**src/rtl/uart_rx_frontend_if.sv**
```systemverilog
`timescale 1ns/1ps
`default_nettype none
// ============================================================================
//  Module      : uart_rx_frontend_if
//  Description : FIFO write-port bundle between the UART receiver (master)
//                and the dual-clock FIFO write side (slave).
//  Revision    : 1.0 - initial release
// ============================================================================
interface uart_rx_frontend_if #(
    parameter int DATA_WIDTH = 8
) ();
    logic [DATA_WIDTH-1:0] fifo_wr_data;
    logic                  fifo_wr_en;
    logic                  fifo_full;

    // Receiver side: produces data and push strobe, observes full
    modport master (
        output fifo_wr_data,
        output fifo_wr_en,
        input  fifo_full
    );

    // FIFO side: consumes data and push strobe, reports full
    modport slave (
        input  fifo_wr_data,
        input  fifo_wr_en,
        output fifo_full
    );
endinterface
`default_nettype wire

```
**src/rtl/uart_rx_frontend.sv**
```systemverilog
`timescale 1ns/1ps
`default_nettype none
// ============================================================================
//  Module      : uart_rx_frontend
//  Description : Oversampling UART receiver on uart_clk. Deserialises 8N1
//                frames LSB first, pushes good bytes into the FIFO write port
//                and pulses framing / overrun (and optional parity) errors.
//                Optional macro UART_PARITY_EN adds an even-parity bit
//                between the data bits and the stop bit.
//  Revision    : 1.0 - initial release
// ============================================================================
module uart_rx_frontend #(
    parameter int CLK_FREQ   = 18_432_000,
    parameter int BAUD_RATE  = 115_200,
    parameter int OVERSAMPLE = 16,
    parameter int DATA_WIDTH = 8
) (
    input  wire logic         uart_clk,
    input  wire logic         uart_rst_n,
    input  wire logic         rx_in,
    uart_rx_frontend_if.master fifo,
    output logic              rx_busy,
    output logic              frame_err,
    output logic              overrun_err,
    output logic              parity_err
);

    // ------------------------------------------------------------------------
    // Derived constants
    // ------------------------------------------------------------------------
    localparam int C_DIV   = CLK_FREQ / (BAUD_RATE * OVERSAMPLE);
    localparam int C_DIV_W = (C_DIV > 1) ? $clog2(C_DIV) : 1;
    localparam int C_SMP_W = $clog2(OVERSAMPLE);
    localparam int C_BIT_W = $clog2(DATA_WIDTH);

    localparam logic [C_DIV_W-1:0] C_DIV_LAST  = C_DIV_W'(C_DIV - 1);
    localparam logic [C_SMP_W-1:0] C_MID_START = C_SMP_W'(OVERSAMPLE / 2 - 1);
    localparam logic [C_SMP_W-1:0] C_SMP_LAST  = C_SMP_W'(OVERSAMPLE - 1);
    localparam logic [C_BIT_W-1:0] C_BIT_LAST  = C_BIT_W'(DATA_WIDTH - 1);

    localparam logic [2:0] C_ST_IDLE   = 3'd0;
    localparam logic [2:0] C_ST_START  = 3'd1;
    localparam logic [2:0] C_ST_DATA   = 3'd2;
    localparam logic [2:0] C_ST_PARITY = 3'd3;
    localparam logic [2:0] C_ST_STOP   = 3'd4;
    localparam logic [2:0] C_ST_BREAK  = 3'd5;

    // Elaboration-time configuration checks
    generate
        if (C_DIV < 1) begin : g_bad_div
            $error("uart_rx_frontend: CLK_FREQ too low for BAUD_RATE*OVERSAMPLE");
        end
        if ((OVERSAMPLE < 8) || (OVERSAMPLE % 2 != 0)) begin : g_bad_oversample
            $error("uart_rx_frontend: OVERSAMPLE must be even and >= 8");
        end
        if ((DATA_WIDTH < 5) || (DATA_WIDTH > 9)) begin : g_bad_width
            $error("uart_rx_frontend: DATA_WIDTH must be 5..9");
        end
    endgenerate

    // ------------------------------------------------------------------------
    // Signals
    // ------------------------------------------------------------------------
    logic                  r_rx_meta;
    logic                  r_rx_s;
    logic [2:0]            r_state;
    logic [2:0]            w_next_state;
    logic [C_DIV_W-1:0]    r_div_cnt;
    logic [C_SMP_W-1:0]    r_smp_cnt;
    logic [C_BIT_W-1:0]    r_bit_cnt;
    logic [DATA_WIDTH-1:0] r_shreg;

    logic                  w_tick;
    logic [C_SMP_W-1:0]    w_smp_target;
    logic                  w_mid;
    logic                  w_stop_mid;
    logic                  w_push_req;
    logic                  w_frame_req;
    logic                  w_overrun_req;
    logic                  w_parity_req;

    // Two-flop synchroniser; resets to the idle (high) line level
    always_ff @(posedge uart_clk or negedge uart_rst_n) begin
        if (!uart_rst_n) begin
            r_rx_meta <= 1'b1;
            r_rx_s    <= 1'b1;
        end else begin
            r_rx_meta <= rx_in;
            r_rx_s    <= r_rx_meta;
        end
    end

    // Oversample tick and mid-bit detection. START waits half a bit, every
    // later bit waits a full bit from the previous mid-point.
    assign w_tick       = (r_state != C_ST_IDLE) && (r_div_cnt == C_DIV_LAST);
    assign w_smp_target = (r_state == C_ST_START) ? C_MID_START : C_SMP_LAST;
    assign w_mid        = w_tick && (r_smp_cnt == w_smp_target);

    // Divider and sample counters; held at zero in IDLE so START begins fresh
    always_ff @(posedge uart_clk or negedge uart_rst_n) begin
        if (!uart_rst_n) begin
            r_div_cnt <= '0;
            r_smp_cnt <= '0;
        end else if (r_state == C_ST_IDLE) begin
            r_div_cnt <= '0;
            r_smp_cnt <= '0;
        end else begin
            r_div_cnt <= w_tick ? '0 : (r_div_cnt + C_DIV_W'(1));
            if (w_mid) begin
                r_smp_cnt <= '0;
            end else if (w_tick) begin
                r_smp_cnt <= r_smp_cnt + C_SMP_W'(1);
            end
        end
    end

    // Shift register and bit counter: LSB arrives first, so shift right
    always_ff @(posedge uart_clk or negedge uart_rst_n) begin
        if (!uart_rst_n) begin
            r_shreg   <= '0;
            r_bit_cnt <= '0;
        end else if (r_state == C_ST_IDLE) begin
            r_bit_cnt <= '0;
        end else if ((r_state == C_ST_DATA) && w_mid) begin
            r_shreg   <= {r_rx_s, r_shreg[DATA_WIDTH-1:1]};
            r_bit_cnt <= r_bit_cnt + C_BIT_W'(1);
        end
    end

`ifdef UART_PARITY_EN
    logic r_par_flag;

    // Parity mismatch flag: cleared per frame, set when the received parity
    // bit does not make the total count of ones even
    always_ff @(posedge uart_clk or negedge uart_rst_n) begin
        if (!uart_rst_n) begin
            r_par_flag <= 1'b0;
        end else if (r_state == C_ST_START) begin
            r_par_flag <= 1'b0;
        end else if ((r_state == C_ST_PARITY) && w_mid) begin
            r_par_flag <= (r_rx_s != (^r_shreg));
        end
    end
`endif

    // FSM state register
    always_ff @(posedge uart_clk or negedge uart_rst_n) begin
        if (!uart_rst_n) begin
            r_state <= C_ST_IDLE;
        end else begin
            r_state <= w_next_state;
        end
    end

    // FSM next-state logic
    always_comb begin
        w_next_state = r_state;
        case (r_state)
            C_ST_IDLE: begin
                if (!r_rx_s) w_next_state = C_ST_START;
            end
            C_ST_START: begin
                if (w_mid) w_next_state = r_rx_s ? C_ST_IDLE : C_ST_DATA;
            end
            C_ST_DATA: begin
                if (w_mid && (r_bit_cnt == C_BIT_LAST)) begin
`ifdef UART_PARITY_EN
                    w_next_state = C_ST_PARITY;
`else
                    w_next_state = C_ST_STOP;
`endif
                end
            end
            C_ST_PARITY: begin
                if (w_mid) w_next_state = C_ST_STOP;
            end
            C_ST_STOP: begin
                if (w_mid) w_next_state = r_rx_s ? C_ST_IDLE : C_ST_BREAK;
            end
            C_ST_BREAK: begin
                if (r_rx_s) w_next_state = C_ST_IDLE;
            end
            default: w_next_state = C_ST_IDLE;
        endcase
    end

    // FSM output logic: stop-bit verdict and busy indication.
    // Frame error beats parity error, which beats the full/overrun decision.
    always_comb begin
        w_stop_mid    = (r_state == C_ST_STOP) && w_mid;
        w_frame_req   = w_stop_mid && !r_rx_s;
`ifdef UART_PARITY_EN
        w_parity_req  = w_stop_mid && r_rx_s && r_par_flag;
`else
        w_parity_req  = 1'b0;
`endif
        w_overrun_req = w_stop_mid && r_rx_s && !w_parity_req && fifo.fifo_full;
        w_push_req    = w_stop_mid && r_rx_s && !w_parity_req && !fifo.fifo_full;
        rx_busy       = (r_state == C_ST_START) || (r_state == C_ST_DATA) ||
                        (r_state == C_ST_PARITY) || (r_state == C_ST_STOP);
    end

    // Registered push strobe, data and error pulses; data only moves on push
    always_ff @(posedge uart_clk or negedge uart_rst_n) begin
        if (!uart_rst_n) begin
            fifo.fifo_wr_en   <= 1'b0;
            fifo.fifo_wr_data <= '0;
            frame_err         <= 1'b0;
            overrun_err       <= 1'b0;
        end else begin
            fifo.fifo_wr_en <= w_push_req;
            frame_err       <= w_frame_req;
            overrun_err     <= w_overrun_req;
            if (w_push_req) begin
                fifo.fifo_wr_data <= r_shreg;
            end
        end
    end

`ifdef UART_PARITY_EN
    // Registered parity error pulse
    always_ff @(posedge uart_clk or negedge uart_rst_n) begin
        if (!uart_rst_n) begin
            parity_err <= 1'b0;
        end else begin
            parity_err <= w_parity_req;
        end
    end
`else
    assign parity_err = 1'b0;
`endif

endmodule
`default_nettype wire

```
**src/flat_wrapper.sv**
```systemverilog
// flat-port wrapper written by rule: the top's interface ports become plain ports
module uart_rx_frontend_flat 
#(
    parameter int CLK_FREQ   = 18_432_000,
    parameter int BAUD_RATE  = 115_200,
    parameter int OVERSAMPLE = 16,
    parameter int DATA_WIDTH = 8
)
  (uart_clk, uart_rst_n, rx_in, rx_busy, frame_err, overrun_err, parity_err, fifo_fifo_wr_data, fifo_fifo_wr_en, fifo_fifo_full);
  uart_rx_frontend_if #(.DATA_WIDTH(DATA_WIDTH)) fifo_i ();
  input  wire logic uart_clk;
  input  wire logic uart_rst_n;
  input  wire logic rx_in;
  output logic rx_busy;
  output logic frame_err;
  output logic overrun_err;
  output logic parity_err;
  output wire logic [$bits(fifo_i.fifo_wr_data)-1:0] fifo_fifo_wr_data;
  output wire logic [$bits(fifo_i.fifo_wr_en)-1:0] fifo_fifo_wr_en;
  input wire logic [$bits(fifo_i.fifo_full)-1:0] fifo_fifo_full;
  assign fifo_fifo_wr_data = fifo_i.fifo_wr_data;
  assign fifo_fifo_wr_en = fifo_i.fifo_wr_en;
  assign fifo_i.fifo_full = fifo_fifo_full;
  uart_rx_frontend #(.CLK_FREQ(CLK_FREQ), .BAUD_RATE(BAUD_RATE), .OVERSAMPLE(OVERSAMPLE), .DATA_WIDTH(DATA_WIDTH)) u_core (.uart_clk(uart_clk), .uart_rst_n(uart_rst_n), .rx_in(rx_in), .fifo(fifo_i), .rx_busy(rx_busy), .frame_err(frame_err), .overrun_err(overrun_err), .parity_err(parity_err));
endmodule
```
**config.mk**
```make
export PLATFORM = asap7
export DESIGN_NAME = uart_rx_frontend_flat
export DESIGN_NICKNAME = d
export VERILOG_FILES = /design/src/rtl/uart_rx_frontend_if.sv /design/src/rtl/uart_rx_frontend.sv /design/src/flat_wrapper.sv
export SDC_FILE = /design/constraint.sdc
export NUM_CORES = 1
export LEC_CHECK = 0
export BUFFER_PORTS_ARGS = -buffer_cell BUFx2_ASAP7_75t_R
export CAP_MARGIN = 20
export CORE_ASPECT_RATIO = 1.2
export CORE_MARGIN = 2
export CORE_UTILIZATION = 30
export CORNER = TC
export DETAILED_ROUTE_END_ITERATION = 10
export RECOVER_POWER = 100
export SLEW_MARGIN = 20
export SYNTH_ARGS = -nofsm -noshare
export SYNTH_HDL_FRONTEND = slang
export SYNTH_SLANG_ARGS = --single-unit
```
**constraint.sdc**
```tcl
# times in ps, capacitances in fF
create_clock -name uart_clk -period 582 [get_ports uart_clk]
set_input_delay 58.2 -clock uart_clk [delete_from_list [all_inputs] [get_ports uart_clk]]
set_output_delay 58.2 -clock uart_clk [all_outputs]
set_load 2 [all_outputs]
```
* Word-level counts from Yosys, hierarchy flattened
Index checks and enable logic that the tools add are counted.
** Word-level totals
- Word-level logic and storage cells :: 66
- Register bits after elaboration :: 35
- Output and inout port bits :: 13
** Cells by class
- Muxes and demuxes :: 17
- Reduce and logical (&&, ||, !) cells :: 20
- Add/subtract/negate cells :: 3
- Bitwise gates (word level) :: 1
- Equality and inequality tests :: 14
** Operators with widths (count)
- $mux W3 :: 9
- $mux W4 :: 6
- $pmux W3 S6 :: 1
- $eq A3 B3 Y1 const B :: 3
- $logic_and A1 B1 Y1 :: 9
- $add A4 B1 Y4 const B :: 2
- $ne A2 B1 Y1 const B :: 4
- $eq A3 B2 Y1 const B :: 2
- $reduce_and A6 Y1 :: 1
- $reduce_bool A3 Y1 :: 2
- $eq A4 B4 Y1 :: 1
- $eq A4 B4 Y1 const B :: 1
- $ne A2 B2 Y1 const B :: 2
- $add A3 B1 Y3 const B :: 1
- $eq A3 B1 Y1 const B :: 1
- $logic_not A3 Y1 :: 1
- $logic_or A1 B1 Y1 :: 3
- $logic_not A1 Y1 :: 2
- $mux W2 :: 1
- $reduce_and A2 Y1 :: 1
- $reduce_bool A2 Y1 :: 1
- $not A1 Y1 :: 1

* Depth between registers and ports, before layout
Gate-level depths: netlist of run 1.
- Word-level depth :: 7
- Depth in mapped cells :: 7
- Mapped depth without buffers :: 5

* Least setup slack after synthesis of run 1
Ideal clock, no wire load.
- Path type :: register to register
- Start point :: register u_core.r_div_cnt[2]
- End point :: register u_core.r_state[1]
- Arrival time :: 268.6 ps
- Path buffers :: 1
- Stages on the path, launching flop included :: 7
- Data required time :: 556.7 ps
- Setup time :: 25.3 ps
- Path slack :: 288.0 ps
- Cell sequence :: DFFASRHQNx1 INVx2 OR5x1 OR4x2 BUFx3 OR3x1 AOI21x1
** On the way
- Word-level cells in the longest chain between the ends :: 6
- Elaborated cells between the ends (all ways) :: 9
- Those cells by class :: eq/ne: 5; reduce/logical: 4
** RTL lines
- start: declaration :: RTL line uart_rx_frontend.sv:68 : logic [C_DIV_W-1:0] r_div_cnt;
- start signal: assignment :: RTL line uart_rx_frontend.sv:108 : r_div_cnt <= w_tick ? '0 : (r_div_cnt + C_DIV_W'(1));
- $eq A4 B4 Y1 (*) :: RTL line uart_rx_frontend.sv:95 : assign w_tick = (r_state != C_ST_IDLE) && (r_div_cnt == C_DIV_LAST);
- $logic_and A1 B1 Y1 (*) :: RTL line uart_rx_frontend.sv:95
- $logic_and A1 B1 Y1 (*) :: RTL line uart_rx_frontend.sv:97 : assign w_mid = w_tick && (r_smp_cnt == w_smp_target);
- $logic_and A1 B1 Y1 :: RTL line uart_rx_frontend.sv:166 : if (w_mid && (r_bit_cnt == C_BIT_LAST)) begin
- $ne A2 B2 Y1 (no line)
- $reduce_and A6 Y1 (no line) (*)
- end signal: assignment :: RTL line uart_rx_frontend.sv:151 : r_state <= w_next_state;
- end: declaration :: RTL line uart_rx_frontend.sv:66 : logic [2:0] r_state;
Every way passes the cells marked *; elsewhere a longest branch is shown, timed or not.
A chain may end at the register's enable or synchronous reset.

* Worst setup path after layout of run 1
- Start point :: register u_core.r_state[2]
- End point :: register u_core.r_bit_cnt[2]
** On the way
- Word-level cells in the longest chain between the ends :: 6
- Elaborated cells between the ends (all ways) :: 11
- Those cells by class :: eq/ne: 3; mux: 2; reduce/logical: 6
** RTL lines
- $eq A3 B1 Y1 :: RTL line uart_rx_frontend.sv:96 : assign w_smp_target = (r_state == C_ST_START) ? C_MID_START : C_SMP_LAST;
- $mux W4 :: RTL line uart_rx_frontend.sv:96
- $eq A4 B4 Y1 :: RTL line uart_rx_frontend.sv:97
- $logic_and A1 B1 Y1 :: RTL line uart_rx_frontend.sv:97
- $logic_and A1 B1 Y1 :: RTL line uart_rx_frontend.sv:124 : end else if ((r_state == C_ST_DATA) && w_mid) begin
- $reduce_bool A2 Y1 (no line)
- end signal: assignment :: RTL line uart_rx_frontend.sv:126 : r_bit_cnt <= r_bit_cnt + C_BIT_W'(1);
- end: declaration :: RTL line uart_rx_frontend.sv:70 : logic [C_BIT_W-1:0] r_bit_cnt;
Several ways; a longest one is shown, not always the timed one.

==> results of run 1 <==
## worst max path at each step
stage	start	endpoint	slack [ps]	depth (start not counted)
3_3_place_gp	u_core.r_state[0]$_DFFE_PN0P_	u_core.overrun_err$_DFF_PN0_	264	5
5_1_grt	u_core.r_state[2]$_DFFE_PN0P_	u_core.r_bit_cnt[2]$_DFFE_PN0P_	208	5
2_1_floorplan	u_core.r_div_cnt[2]$_DFF_PN0_	u_core.r_state[1]$_DFFE_PN0P_	288	6
3_5_place_dp	u_core.r_state[0]$_DFFE_PN0P_	u_core.overrun_err$_DFF_PN0_	259	5
6_report	u_core.r_state[2]$_DFFE_PN0P_	u_core.r_bit_cnt[2]$_DFFE_PN0P_	224	5
4_1_cts	u_core.r_state[0]$_DFFE_PN0P_	u_core.r_bit_cnt[2]$_DFFE_PN0P_	254	5
## critical path, stage by stage (launching register included)
cell and delay, ps:
DFFASRHQNx1 96, NAND2x1 44, OA21x2 31, OR4x1 85, OR5x1 51, AND3x1 26
## routing by layer
layer	GRT usage (%)	vias up	routed length, µm
M1	-	639	-
M5	1.349	0	11
M3	6.672	49	220
M6	0	0	0
M2	6.620	907	167
M4	1.309	14	32
M7	0	-	0
## sequential cells by signal (all words and copies together) (netlist names)
register	count
u_core.r_shreg	8
u_core.frame_err	1
u_core.r_div_cnt	4
u_core.r_rx_s	1
u_core.r_rx_meta	1
u_core.fifo.fifo_wr_data	8
u_core.r_smp_cnt	4
u_core.r_state	3
u_core.r_bit_cnt	3
u_core.overrun_err	1
u_core.fifo.fifo_wr_en	1
## cells by family after synthesis
family	Yosys count	share of synthesized area (%)
AO/OA/AOI/OAI	49	21.42
AND/OR/NAND/NOR	49	17.75
flip-flops	35	51.44
buffers and inverters	35	7.179
XOR/XNOR	3	1.865
other	2	0.3392
## Yosys cell counts
cell type and instances:
AO21x1 7, BUFx3 2, TIELOx1 1, XNOR2x2 1, OA211x2 1, AO31x2 2
AND5x1 1, OR5x1 3, AND2x2 5, AO22x1 2, BUFx2 7, AND3x1 11
OR3x1 6, OA21x2 17, AND4x1 1, INVx1 24, AOI21x1 18, DFFASRHQNx1 35
XOR2x2 2, NOR3x1 1, NAND2x1 9, AO32x1 1, OR2x2 3, OR4x2 1
OAI21x1 1, TIEHIx1 1, OR4x1 4, NOR2x1 4, INVx2 2
## through the flow
step | hold WS (ps) | power [mW] | instances | setup slack [ps] | utilization (%)
final | 18.95 | 0.09535 | 296 | 224.0 | 36.72
after CTS | 16.29 | 0.09679 | 296 | 254.2 | 36.74
after global placement | 47.07 | 0.05198 | 287 | 263.9 | 35.69
after global routing | 13.80 | 0.09918 | 296 | 208.2 | 36.72
after floorplan | 31.53 | 0.05023 | 207 | 288.0 | -
after detailed placement | 47.36 | 0.05198 | 287 | 259.5 | 35.69
## power groups by stage
stage	clock (mW)	combinational [mW]	sequential (mW)
6_report	0.0450	0.00395	0.0464
5_1_grt	0.0484	0.00438	0.0464
4_1_cts	0.0464	0.00396	0.0464
3_5_place_dp	0	0.00385	0.0481
3_3_place_gp	0	0.00385	0.0481
2_1_floorplan	0	0.00215	0.0481
## area by class of cell
| type | instances | area [µm²] |
|---|---|---|
| inverter | 26 | 1.166 |
| clock inverter | 1 | 0.08748 |
| timing repair buffer | 16 | 1.166 |
| tap | 74 | 2.158 |
| tie | 36 | 1.575 |
| fill | 422 | 52.91 |
| sequential | 35 | 13.27 |
| clock buffer | 7 | 0.7144 |
| multi-input combinational | 101 | 10.57 |
==> results_dict.tcl, run 1 <==
set metrics [dict create \
    track_usage_pct 3.265 \
    post_cts_resized 0 \
    ant_nets 0 \
    required_ps 616 \
    p_seq_share_pct 48.7 \
    clk_latency_ps 53 \
    gp_congestion 0.5354 \
    routedWlPerCell_um 1.456 \
    dieArea_um2 176.5 \
    ys_seq_area_share_pct 51.44 \
    reg2reg_to "u_core.r_bit_cnt[2]$_DFFE_PN0P_" \
    internal-power_uw 67.73 \
    synth.avg_cell_area_um2 0.1491 \
    status "finished, final reports clean" \
    r2r_start "u_core.r_state[2]$_DFFE_PN0P_" \
    netlist_area_um2 25.79 \
    drtPass1Iterations 2 \
    fin_setup_tns_ps 0 \
    hold_depth 2 \
    die_x_um 12.46 \
    grt_max_degree 36 \
    sw_frac_of_total_pct 28.94 \
    syn_inst 173 \
    totalWireLength_um 431 \
    grt-ovfl-total 0 \
    placed_area_um2 29.85 \
    drtIter0Drc 60 \
    synth_seq_cells 35 \
    worst_r2r_path_depth 5 \
    p_leak_nw 22.32 \
    ys_warn_count 1 \
    final_hold_viol_count 0 \
    fin_skew_ps 5.083 \
    clk_pin_slew_ps 34 \
    cts_buffers 5 \
    nNetsFinal 225 \
    cts_tree "built" \
    post-route-min-period_ps 358.0 \
    cp_data_arrival_time_ps 392 \
    p_sw_uw 27.60 \
    cp-start-kind "flop" \
    synth_top_area_cell "DFFASRHQNx1" \
    synthTopCellsByArea "DFFASRHQNx1 (51%), AOI21x1 (8.1%), OA21x2 (6.7%)" \
    coreArea_um2 83.62 \
    io_buffers 15 \
    row_count 37 \
    initial_core_util_pct 30.85 \
    area_growth_pct 19.05 \
    grt_pass1_vias 1629 \
    drive_gt1_share_pct 25.68 \
    cts.sinks 35 \
    fmax_mhz 2794 \
    cts_max_path_buffers 2 \
    ctsHoldBuffers 1 \
    postCtsSetupRepairBufs 0 \
    vias 1609 \
    finalMaxSlewViolations 0 \
    drv_cap 0 \
    viasPerCell 5.436 \
    grt_pass1_wl_um 742 \
    hp-class "in2reg" \
    synth.distinct_cells 29 \
    hold_start "rx_in" \
    drc 0 \
    combPwrFrac_pct 4.1 \
    dp_hpwl_um 306.6 \
    setup_viol 0 \
    cp_max_fo 26 \
    finalCritPeriodShare_pct 61.51 \
    pwr-share-clk_pct 47.1 \
    die_h_um 14.16 \
    cp-end-kind "flop" \
    synth_top_cell_area_share_pct 51.44 \
    vdd_drop_max_mv 0.8735 \
    final_cell_mix "DFFASRHQNx1 (35), TIEHIx1 (35), INVx1 (24), BUFx2 (21), AOI21x1 (18)" \
    antenna_cells 0 \
    p_per_area_nw_per_um2 3105 \
    io_pins 17 \
    relSlewSlack_pct 44.92 \
    cts-root-buf "BUFx2" \
    cts_max_level 2 \
    path_class "reg2reg" \
    tightest_slew_ps 176.2 \
    r2r_setup_slack_ps 224 \
    whs_endpoint "u_core.r_rx_meta$_DFF_PN1_" \
    fin_area_um2 30.71 \
    rsz0062_at_grt "no" \
]
No activity file was read; power rests on OpenSTA's default activity.
==> run 2, diff against run 1 <==
Clock period 582 ps to 290 ps, I/O delays scaled along.
==> results_dict.tcl, run 2 (synthesis gave the netlist of run 1 again) <==
set metrics [dict create \
    p_leak_nw 26.32 \
    post-route-min-period_ps 280.9 \
    io_buffers 15 \
    ant_nets 0 \
    dieArea_um2 176.5 \
    path_class "reg2reg" \
    crit_top_cell "INVx2" \
    die_x_um 12.46 \
    reg_top3 "u_core.fifo.fifo_wr_data x8, u_core.r_shreg x8" \
    required_ps 326 \
    cp-start-kind "flop" \
    grt-ovfl-total 0 \
    drive_gt1_share_pct 32.22 \
    sw_frac_of_total_pct 27.78 \
    vdd_drop_max_mv 1.780 \
    final_util_pct 38.87 \
    initial_core_util_pct 30.85 \
    final_cell_mix "DFFASRHQNx1 (35), TIEHIx1 (35), BUFx2 (25), INVx1 (24), AOI21x1 (18)" \
    finalMaxSlewViolations 0 \
    combPwrFrac_pct 4.6 \
    dp_hpwl_um 331.7 \
    cts-root-buf "BUFx2" \
    cp_max_fo 7 \
    clk_latency_ps 51 \
    drtPass1Iterations 3 \
    relSlewSlack_pct 64.93 \
    totalWireLength_um 446 \
    coreArea_um2 83.62 \
    fmax_mhz 3560 \
    nNetsFinal 243 \
    holdWs_ps 0.5423 \
    p_per_area_nw_per_um2 5873 \
    grt_pass1_wl_um 759 \
    fin_skew_ps 4.609 \
    r2r_start "u_core.r_div_cnt[2]$_DFF_PN0_" \
    grt_max_degree 23 \
    r2r_setup_slack_ps 9 \
    hp-class "in2async" \
    worst_r2r_path_depth 6 \
    gp_congestion 0.5325 \
    clk_pin_slew_ps 33 \
    routedWlPerCell_um 1.425 \
    cts_buffers 5 \
    p_sw_uw 53.03 \
    cts_max_path_buffers 2 \
    die_h_um 14.16 \
    fin_area_um2 32.50 \
    p_seq_share_pct 48.8 \
    drtIter0Drc 50 \
    cp-end-kind "flop" \
    final_hold_viol_count 0 \
    track_usage_pct 3.290 \
    cts_tree "built" \
    cp_data_arrival_time_ps 317 \
    vias 1693 \
    fin_total_pwr_uw 190.9 \
    crit_slowest_cell "DFFASRHQNx1" \
    drv_cap 0 \
    setup_viol 0 \
    cts_max_level 2 \
    grt_pass1_vias 1648 \
    status "finished, final reports clean" \
    row_count 37 \
    area_growth_pct 26.00 \
    finalCritPeriodShare_pct 96.88 \
    io_pins 17 \
    placed_area_um2 31.16 \
    n_fill_cell 443 \
    antenna_cells 0 \
    cts.sinks 35 \
    viasPerCell 5.409 \
    rsz0062_at_grt "no" \
    slowest_delay_ps 69 \
    path_cells "INVx2 -> OR5x1 -> OR4x2 -> BUFx6f -> OR4x1 -> INVx2" \
    drc 0 \
    pwr-share-clk_pct 46.6 \
    internal-power_uw 137.8 \
    tightest_slew_ps 112.2 \
    reg2reg_to "u_core.frame_err$_DFF_PN0_" \
]
==> run 2: layout make-up <==
class                   instances  area [µm²]  area share, %
clock buffers                   7      0.7436          2.288
inverters                      26       1.166          3.589
multi-input cells             101       10.73          33.02
flip-flops and latches         35       13.27          40.83
well taps                      74       2.158          6.640
tie cells                      36       1.575          4.845
repair buffers                 34       2.858          8.793
==> run 2: per-layer routing <==
metal	global-route usage [%]	up-vias	wire [µm]
M5	0.7445	0	10
M3	6.551	62	222
M7	0	-	0
M4	1.401	11	35
M1	-	674	-
M6	0	0	0
M2	7.345	946	177
==> run 2: through the flow <==
stage | setup TNS (ps) | worst slack, ps | cells
3_5_place_dp | -17.82 | -2.679 | 302
4_1_cts | 0 | 0.7175 | 312
2_1_floorplan | -3.192 | -2.025 | 207
5_1_grt | 0 | 0.9112 | 313
3_3_place_gp | 0 | 3.248 | 302
6_report | 0 | 9.061 | 313
==> run 2: how the worst max path moves through the flow <==
stage | from | to | slack [ps] | cells past startpoint
final | u_core.r_div_cnt[2]$_DFF_PN0_ | u_core.frame_err$_DFF_PN0_ | 9 | 6
after global routing | u_core.r_div_cnt[3]$_DFF_PN0_ | u_core.r_shreg[0]$_DFFE_PN0P_ | 0.9 | 5
after CTS | u_core.r_div_cnt[2]$_DFF_PN0_ | u_core.fifo.fifo_wr_data[7]$_DFFE_PN0P_ | 0.7 | 6
after detailed placement | u_core.r_state[0]$_DFFE_PN0P_ | u_core.fifo.fifo_wr_data[7]$_DFFE_PN0P_ | -3 | 5
after global placement | u_core.r_div_cnt[2]$_DFF_PN0_ | u_core.fifo.fifo_wr_data[4]$_DFFE_PN0P_ | 3 | 6
after floorplan | u_core.r_div_cnt[2]$_DFF_PN0_ | u_core.r_state[1]$_DFFE_PN0P_ | -2 | 6
==> run 2: worst max-delay path, delay by kind of cell, from the launching register on <==
family / cells / cell delay, ps
simple gates: 3 / 144
flops: 1 / 69
buf+inv: 3 / 51
==> run 2: power groups by stage <==
stage          clock (mW)  combinational (mW)  sequential (mW)
6_report           0.0890             0.00873           0.0932
5_1_grt            0.0961             0.00969           0.0931
4_1_cts            0.0917             0.00879           0.0931
3_5_place_dp            0             0.00812           0.0965
3_3_place_gp            0             0.00807           0.0965
2_1_floorplan           0             0.00431           0.0965
==> run 2: what timing repair did <==
action                                 in CTS  in global routing
hold buffers                                3                  0
resized for setup                           1                  6
pin swaps                                   0                  4
endpoints found under the hold margin      20                  0
setup buffers                               0                  1
setup endpoints to repair                   8                 16
